File: config.mk
export PLATFORM = ihp-sg13g2
export DESIGN_NAME = alu_seq
export DESIGN_NICKNAME = d
export VERILOG_FILES = /design/src/rtl/alu_pkg.sv /design/src/rtl/alu_iter_unit.sv /design/src/rtl/alu_seq.sv
export SDC_FILE = /design/constraint.sdc
export NUM_CORES = 1
export LEC_CHECK = 0
export BUFFER_PORTS_ARGS = -buffer_cell sg13g2_buf_1
export CAP_MARGIN = 20
export CORE_MARGIN = 20
export CORE_UTILIZATION = 62
export CTS_CLUSTER_DIAMETER = 80
export DETAILED_ROUTE_END_ITERATION = 10
export HOLD_SLACK_MARGIN = 0.15
export PLACE_DENSITY_LB_ADDON = 0.3
export SLEW_MARGIN = 40
export SYNTH_ARGS = -nofsm -noshare
export SYNTH_HDL_FRONTEND = slang
export SYNTH_HIERARCHICAL = 1
export SYNTH_SLANG_ARGS = --single-unit
File: constraint.sdc
create_clock -name CLK -period 2.5 [get_ports CLK]
set_clock_uncertainty 0.2 [all_clocks]
set_input_delay 0.375 -clock CLK [delete_from_list [all_inputs] [get_ports CLK]]
set_output_delay 0.375 -clock CLK [all_outputs]
set_load 0.02 [all_outputs]
File: src/rtl/alu_pkg.sv
// Shared opcode, FSM-state and iterative-mode encodings for the sequential ALU.
package alu_pkg;

   localparam logic [2:0] OP_FWD = 3'b000;
   localparam logic [2:0] OP_ADD = 3'b001;
   localparam logic [2:0] OP_AND = 3'b010;
   localparam logic [2:0] OP_OR  = 3'b011;
   localparam logic [2:0] OP_SUB = 3'b100;
   localparam logic [2:0] OP_MUL = 3'b101;
   localparam logic [2:0] OP_SLL = 3'b110;
   localparam logic [2:0] OP_SRA = 3'b111;

   localparam logic [1:0] ST_IDLE  = 2'd0;
   localparam logic [1:0] ST_MUL   = 2'd1;
   localparam logic [1:0] ST_SHIFT = 2'd2;

   localparam logic [1:0] MODE_MUL = 2'd0;
   localparam logic [1:0] MODE_SLL = 2'd1;
   localparam logic [1:0] MODE_SRA = 2'd2;

endpackage

File: src/rtl/alu_iter_unit.sv
// Shared multi-cycle datapath: shift-add multiplier and one-bit-per-step shifter.
// result is the post-step value, so the owner can capture it on the final step edge.
module alu_iter_unit
   import alu_pkg::*;
#(
   parameter int WIDTH = 8
) (
   input  logic                 clk,
   input  logic                 load,
   input  logic [1:0]           mode,
   input  logic                 step,
   input  logic [WIDTH-1:0]     a,
   input  logic [WIDTH-1:0]     b,
   output logic                 last,
   output logic [2*WIDTH-1:0]   result
);

   localparam int SHW = $clog2(WIDTH);
   localparam int CW  = $clog2(WIDTH + 1);

   logic [WIDTH-1:0] acc;
   logic [WIDTH-1:0] mcand;
   logic [WIDTH-1:0] mplier;
   logic [CW-1:0]    cnt;
   logic [1:0]       mode_r;
   logic [WIDTH:0]   sum;
   logic [WIDTH-1:0] acc_n;
   logic [WIDTH-1:0] mplier_n;

   // Multiply: {acc,mplier} shifts right as a 2*WIDTH product register.
   always_comb begin
      sum      = {1'b0, acc} + ({1'b0, mcand} & {(WIDTH+1){mplier[0]}});
      acc_n    = acc;
      mplier_n = mplier;
      case (mode_r)
         MODE_MUL: begin
            acc_n    = sum[WIDTH:1];
            mplier_n = {sum[0], mplier[WIDTH-1:1]};
         end
         MODE_SLL: acc_n = {acc[WIDTH-2:0], 1'b0};
         MODE_SRA: acc_n = {acc[WIDTH-1], acc[WIDTH-1:1]};
         default:  acc_n = acc;
      endcase
   end

   assign last   = (cnt == CW'(1));
   assign result = (mode_r == MODE_MUL) ? {acc_n, mplier_n} : {{WIDTH{1'b0}}, acc_n};

   always_ff @(posedge clk) begin
      if (load) begin
         mode_r <= mode;
         if (mode == MODE_MUL) begin
            cnt    <= CW'(WIDTH);
            acc    <= '0;
            mcand  <= a;
            mplier <= b;
         end else begin
            cnt    <= CW'(b[SHW-1:0]);
            acc    <= a;
            mcand  <= '0;
            mplier <= '0;
         end
      end else if (step) begin
         acc    <= acc_n;
         mplier <= mplier_n;
         cnt    <= cnt - CW'(1);
      end
   end

endmodule

File: src/rtl/alu_seq.sv
// Multi-cycle ALU with START/BUSY/DONE handshake: single-cycle logic/arith ops,
// iterative MUL and multi-cycle shifts on a shared datapath, registered outputs.
module alu_seq
   import alu_pkg::*;
#(
   parameter int WIDTH = 8
) (
   input  logic             CLK,
   input  logic             RESET,
   input  logic             START,
   input  logic [2:0]       SELECT,
   input  logic [WIDTH-1:0] DATA1,
   input  logic [WIDTH-1:0] DATA2,
   output logic [WIDTH-1:0] RESULT,
   output logic [WIDTH-1:0] RESULT_HI,
   output logic             CARRY,
   output logic             ZERO,
   output logic             BUSY,
   output logic             DONE
);

   localparam int SHW = $clog2(WIDTH);

   logic [1:0]           state;
   logic                 accept;
   logic                 is_mul;
   logic                 is_shift;
   logic                 shift_nz;
   logic                 load;
   logic                 step;
   logic                 last;
   logic [1:0]           mode;
   logic [2*WIDTH-1:0]   iter_result;
   logic [WIDTH:0]       single;

   // Bit WIDTH carries ADD carry-out / SUB no-borrow; zero-amount shifts pass A.
   function automatic logic [WIDTH:0] single_op(input logic [2:0] op,
                                                input logic [WIDTH-1:0] a,
                                                input logic [WIDTH-1:0] b);
      case (op)
         OP_FWD:  return {1'b0, b};
         OP_ADD:  return {1'b0, a} + {1'b0, b};
         OP_AND:  return {1'b0, a & b};
         OP_OR:   return {1'b0, a | b};
         OP_SUB:  return {1'b0, a} + {1'b0, ~b} + {{WIDTH{1'b0}}, 1'b1};
         default: return {1'b0, a};
      endcase
   endfunction

   assign accept   = START && (state == ST_IDLE);
   assign is_mul   = (SELECT == OP_MUL);
   assign is_shift = (SELECT == OP_SLL) || (SELECT == OP_SRA);
   assign shift_nz = (DATA2[SHW-1:0] != '0);
   assign load     = accept && (is_mul || (is_shift && shift_nz));
   assign mode     = is_mul ? MODE_MUL : ((SELECT == OP_SLL) ? MODE_SLL : MODE_SRA);
   assign step     = (state != ST_IDLE);
   assign single   = single_op(SELECT, DATA1, DATA2);

   alu_iter_unit #(.WIDTH(WIDTH)) u_iter (
      .clk    (CLK),
      .load   (load),
      .mode   (mode),
      .step   (step),
      .a      (DATA1),
      .b      (DATA2),
      .last   (last),
      .result (iter_result)
   );

   always_ff @(posedge CLK) begin
      if (RESET) begin
         state     <= ST_IDLE;
         RESULT    <= '0;
         RESULT_HI <= '0;
         CARRY     <= 1'b0;
         DONE      <= 1'b0;
      end else begin
         DONE <= 1'b0;
         case (state)
            ST_IDLE: begin
               if (accept) begin
                  if (is_mul) begin
                     state <= ST_MUL;
                  end else if (is_shift && shift_nz) begin
                     state <= ST_SHIFT;
                  end else begin
                     {CARRY, RESULT} <= single;
                     RESULT_HI       <= '0;
                     DONE            <= 1'b1;
                  end
               end
            end
            ST_MUL: begin
               if (last) begin
                  {RESULT_HI, RESULT} <= iter_result;
                  CARRY               <= 1'b0;
                  DONE                <= 1'b1;
                  state               <= ST_IDLE;
               end
            end
            ST_SHIFT: begin
               if (last) begin
                  RESULT    <= iter_result[WIDTH-1:0];
                  RESULT_HI <= '0;
                  CARRY     <= 1'b0;
                  DONE      <= 1'b1;
                  state     <= ST_IDLE;
               end
            end
            default: state <= ST_IDLE;
         endcase
      end
   end

   assign BUSY = (state != ST_IDLE);
   assign ZERO = (RESULT == '0);

endmodule
==> impl_metrics.tcl, run 1 <==
set metrics [dict create \
    cts.clk_slew.worst_paths_ps 50 \
    hold_violations 0 \
    ir_drop_v 0.00499 \
    drt-wirelength-per-cell_um 23.5 \
    p_leak_uw 0.250 \
    row_count 29 \
    viasPerCell 6.44 \
    synth_cell_types 35 \
    hpwl_mm 14.2 \
    drtPass1Iterations 5 \
    start_util_pct 64.0 \
    hold_path_depth 2 \
    route.detailed.drc 0 \
    reg2reg_depth 9 \
    crit_path_start_kind "flip-flop" \
    synth_flop_cell "dfrbpq_1" \
    synth_top_area_cell "dfrbpq_1" \
    cts_root_buf "buf_4" \
    use_metal2_pct 26.7 \
    cpPeakStageDelay_ps 460 \
    cts_sinks 50 \
    grt_util_metal3_pct 15.1 \
    wl_mm 17.9 \
    reg2reg_slack_ps 420 \
    dieArea_mm2 0.0233 \
    p_per_area_mw_per_mm2 300 \
    cts_setup_buffers 0 \
    sw_frac_of_total_pct 32.3 \
    yosysTopAreaCellShare_pct 31.1 \
    hold_end "u_iter/mplier[4]$_DFFE_PP_" \
    h-tree-depth 3 \
    syn_area_mm2 0.00788 \
    die_h_um 153 \
    grt_overflow_total 0 \
    rsz0062_at_grt "false" \
    setup_tns_ps 0 \
    design.core.area_mm2 0.0123 \
    worst_hold_path_type "reg -> reg" \
    grt_pass1_vias 4577 \
    area_growth_syn_to_layout_pct 13.9 \
    required_ps 2410 \
    gp_congestion 0.540 \
    antenna_found_initial 0 \
    fp.dieW_um 153 \
    combPwrFrac_pct 34.2 \
    p_total_uw 2700 \
    ant_nets 0 \
    r2r_end "RESULT_HI[4]$_SDFFE_PP0P_" \
    cts_buffers 9 \
    vias 4904 \
    path_max_fanout 6 \
    max-clock-path-buffers 2 \
    setup_viol 0 \
    slew_headroom_pct 79.7 \
    hold_start "u_iter/mplier[4]$_DFFE_PP_" \
    cap_viol_max_count 0 \
    period_minus_slack_ps 2080 \
    seq_area_mm2 0.00245 \
    p_sw_uw 870 \
    grt_usage_pct 10.3 \
    ys_top_cells_by_area "dfrbpq_1 31%, o21ai_1 9.0%, nand2_1 7.6%, a21oi_1 7.3%, nor2_1 4.6%" \
    crit_chain "nand3_1 -> a221oi_1 -> o21ai_1 -> o21ai_1 -> nand4_1 -> xnor2_1 -> nor2_1 -> nand3_1 -> a21oi_1" \
    nets 780 \
    gr-max-usage-layer "Metal2" \
    synth_seq_cells 50 \
    ys_seq_area_share_pct 31.1 \
    nWellTaps 0 \
    nFillCells 604 \
    r2r-start "u_iter/mcand[0]$_SDFFCE_PN0P_" \
    grt_pass1_wl_mm 28.4 \
    fin_crit_sh_pct 83.3 \
    grt_max_degree 9 \
    crit_type "reg -> reg" \
    drive_gt1_share_pct 1.84 \
    syn_avg_cell_area_um2 12.5 \
    status "finished, final reports clean" \
    syn_inst 628 \
    worst_ep_arrival_time_ps 1990 \
    seq_power_share_pct 53.5 \
    clkPwrFrac_pct 12.3 \
    insertion_delay_ps 240 \
    num_antenna_cells 0 \
    crit_slowest_cell "a221oi_1" \
    port_buffers 41 \
    tightest_slew_ps 508 \
    use_metal4_pct 1.06 \
    multi_input_area_mm2 0.00474 \
    p_int_uw 1830 \
    fmax_mhz 480 \
    cts_tree "done" \
    drt_iter0_drc 409 \
    io_pins 42 \
    drv_fanout 0 \
    synth_warnings 4 \
    cp-end-kind "flip-flop" \
    drv_slew 0 \
]
-- Yosys cell counts, drive strengths merged, types with 6 or more instances --
library cell,n
xnor2,18
dfrbpq,50
nand2b,19
buf,43
o21ai,78
inv,42
a21oi,64
nor2b,13
nand2,82
a21o,15
xor2,6
a22oi,20
and2,17
mux2,13
a221oi,15
nor2,52
or2,8
nand3,27
nor4,8
nor3,20
-- power by group through the flow --
stage	Combinational (uW)	Clock [uW]	Sequential [uW]
6_report	922	332	1440
5_1_grt	1020	363	1460
4_1_cts	909	336	1440
2_1_floorplan	653	0	1410
3_5_place_dp	840	0	1460
3_3_place_gp	813	0	1450
-- routing by layer --
layer | part of all wire (%) | wire length (um) | vias up
Metal5 | 0.17 | 31 | -
Metal4 | 8.6 | 1550 | 8
Metal3 | 42 | 7480 | 276
Metal2 | 49 | 8860 | 2200
Metal1 | - | - | 2420
-- worst max-delay path by stage --
stage	startpoint	to	slack, ps	cells past startpoint
floorplan	SELECT[0]	u_iter/acc[6]$_DFFE_PP_	590	12
global placement	DATA1[2]	RESULT[7]$_SDFFE_PP0P_	450	9
detailed placement	DATA2[2]	CARRY$_SDFFE_PP0P_	360	9
CTS	u_iter/mcand[0]$_SDFFCE_PN0P_	RESULT_HI[4]$_SDFFE_PP0P_	450	9
global route	u_iter/mcand[0]$_SDFFCE_PN0P_	RESULT_HI[4]$_SDFFE_PP0P_	270	9
finish	u_iter/mcand[0]$_SDFFCE_PN0P_	RESULT_HI[4]$_SDFFE_PP0P_	420	9
-- metrics by stage --
step / utilization, % / std cells / hold WS, ps / setup slack (ps) / instance area [um2]
finish: 72.9 / 762 / 152 / 417 / 8970
global route: 72.9 / 762 / 170 / 267 / 8970
CTS: 72.7 / 761 / 152 / 451 / 8960
detailed placement: 68.6 / 725 / 85.4 / 362 / 8450
global placement: 68.6 / 725 / 80.7 / 452 / 8450
floorplan: - / 676 / 73.2 / 589 / 8230
-- logic make-up (layout without fill, tap and decap cells) --
family | count (synthesis) | after routing | synth area share (%)
other | 2 | 50 | 0.184
DFF | 50 | 50 | 31.1
AOI/OAI and AO/OA | 192 | 192 | 24.4
and+or+nand+nor | 261 | 261 | 27.9
muxes | 14 | 14 | 3.50
buffers and inverters | 85 | 171 | 8.57
xor gates and xnor gates | 24 | 24 | 4.42
-- worst max-delay path, delay by kind of cell (launching register included) --
family	cells	cell delay, ps
xor gates and xnor gates	1	160
AOI/OAI and AO/OA	4	880
DFF	1	250
and+or+nand+nor	4	480
-- cell usage in the layout, fill, tap and decap left out, types with 18 or more instances in the layout --
cell / instances
buf_1: 91
nor2_1: 50
dfrbpq_1: 50
nor3_1: 20
nand2_1: 82
tiehi: 50
xnor2_1: 18
inv_1: 48
dlygate4sd3_1: 22
nand2b_1: 19
a22oi_1: 20
o21ai_1: 78
a21oi_1: 63
nand3_1: 27
-- final cells by class --
| type | count | share of cell area, % |
|---|---|---|
| clock inverters | 6 | 0.364 |
| repair buffers | 114 | 11.5 |
| clock buffers | 9 | 1.46 |
| multi-input cells | 491 | 52.8 |
| tie cells | 50 | 4.04 |
| inverters | 42 | 2.55 |
| flip-flops and latches | 50 | 27.3 |
-- registers in the layout, summed over array words and instances, names as in the netlist --
signal,cells
u_iter/cnt,4
RESULT,8
u_iter/acc,8
RESULT_HI,8
state,2
u_iter/mode_r,2
u_iter/mplier,8
u_iter/mcand,8
DONE,1
CARRY,1
-- timing repair --
action                     CTS  global route
hold buffers                21             1
setup endpoints to repair    0             0
hold endpoints to repair    21             1
resized for setup            0             0
No activity file was read; power rests on OpenSTA's default activity.
==> inputs of run 2 (changes only) <==
- clock period: 2.5 -> 2.1 ns (I/O delays scaled with it)
==> impl_metrics.tcl, run 2 (synthesis gave the netlist of run 1 again) <==
set metrics [dict create \
    setup_viol 0 \
    fp.dieW_um 153 \
    p_leak_uw 0.241 \
    gr-max-usage-layer "Metal2" \
    fin_crit_sh_pct 94.3 \
    drt_iter0_drc 452 \
    p_per_area_mw_per_mm2 356 \
    ir_drop_v 0.00454 \
    path_max_fanout 8 \
    cp-end-kind "flip-flop" \
    grt_max_degree 9 \
    use_metal2_pct 29.4 \
    period_minus_slack_ps 1980 \
    grt_usage_pct 10.9 \
    cts.clk_slew.worst_paths_ps 60 \
    die_h_um 153 \
    drv_slew 0 \
    setup_tns_ps 0 \
    num_antenna_cells 0 \
    route.detailed.drc 0 \
    port_buffers 41 \
    cts_sinks 50 \
    required_ps 2030 \
    start_util_pct 64.0 \
    final_core_util_pct 73.5 \
    dieArea_mm2 0.0233 \
    final_common_cell "buf_1" \
    slew_headroom_pct 87.0 \
    cts_buffers 9 \
    viasPerCell 6.53 \
    wl_mm 18.5 \
    holdWs_ps 146 \
    drv_fanout 0 \
    cap_viol_max_count 0 \
    grt_util_metal3_pct 15.0 \
    crit_path_start_kind "primary input" \
    drt-wirelength-per-cell_um 24.0 \
    rsz0062_at_grt "false" \
    io_pins 42 \
    hold_violations 0 \
    vias 5041 \
    grt_pass1_wl_mm 29.8 \
    design.core.area_mm2 0.0123 \
    r2r-start "state[0]$_SDFFE_PP0P_" \
    drive_gt1_share_pct 2.20 \
    nWellTaps 0 \
    cts_tree "done" \
    insertion_delay_ps 240 \
    worst_hold_path_type "reg -> reg" \
    h-tree-depth 3 \
    row_count 29 \
    ant_nets 0 \
    drtPass1Iterations 5 \
    fmax_mhz 505 \
    worst_ep_arrival_time_ps 1910 \
    tightest_slew_ps 326 \
    most-common-layout-cells "99 x buf_1, 81 x nand2_1, 78 x o21ai_1" \
    cts_root_buf "buf_4" \
    status "finished, final reports clean" \
    crit_type "in -> reg" \
    crit_path_start "SELECT[1]" \
    hpwl_mm 14.5 \
    nets 790 \
    use_metal4_pct 1.06 \
    grt_overflow_total 0 \
    hold_start "RESULT[1]$_SDFFE_PP0P_" \
    gp_congestion 0.514 \
    max-clock-path-buffers 2 \
    cts_setup_buffers 0 \
    grt_pass1_vias 4747 \
    antenna_found_initial 0 \
    area_growth_syn_to_layout_pct 14.9 \
    nFillCells 638 \
]
## run 2: worst max-delay path, stage by stage
cell and delay [ps]:
buf_1 120, nor2b_1 140, a21oi_1 120, and3_1 140, buf_1 160, nor2_1 160, buf_1 190, a21oi_1 70
nor2_1 70, a21oi_1 40, dlygate4sd3_1 390
## run 2: worst paths after layout
check                           cells after the start                          to  slack (ps)
worst max-delay path                               11  u_iter/mplier[6]$_DFFE_PP_         120
worst min-delay path                                2      RESULT[1]$_SDFFE_PP0P_         150
worst max register to register                      9  u_iter/mplier[6]$_DFFE_PP_         160
worst min register to register                      2      RESULT[1]$_SDFFE_PP0P_         150
## run 2: repair_timing
item	in CTS	in global routing
endpoints found under the setup margin	0	1
hold endpoints to repair	20	1
gates resized for setup	0	1
hold buffers	21	1
## run 2: final cells by class
class / count / area [um2] / share of cell area (%)
clock buffer: 9 / 131 / 1.44
clock inverter: 6 / 32.7 / 0.361
timing repair buffer: 124 / 1100 / 12.2
inverter: 42 / 229 / 2.53
multi-input combinational: 491 / 4740 / 52.4
sequential: 50 / 2450 / 27.1
tie: 50 / 363 / 4.01
## run 2: metal layers
metal	wire length, um	part of all wire [%]
Metal3	7410	40
Metal2	9320	50
Metal4	1720	9.3
Metal5	62	0.33
## run 2: metrics by stage
step / worst slack, ps / power [uW] / instance area, um2 / std cells
5_1_grt: 8.91 / 3390 / 9050 / 772
3_5_place_dp: 102 / 2740 / 8530 / 735
3_3_place_gp: 144 / 2690 / 8530 / 735
6_report: 119 / 3220 / 9050 / 772
2_1_floorplan: 249 / 2460 / 8230 / 676
4_1_cts: 172 / 3190 / 9030 / 771
## run 2: where the power goes
part / switching (uW) / internal [uW] / total (uW)
clock: 227 / 167 / 394
sequential: 155 / 1560 / 1710
combinational: 664 / 449 / 1110
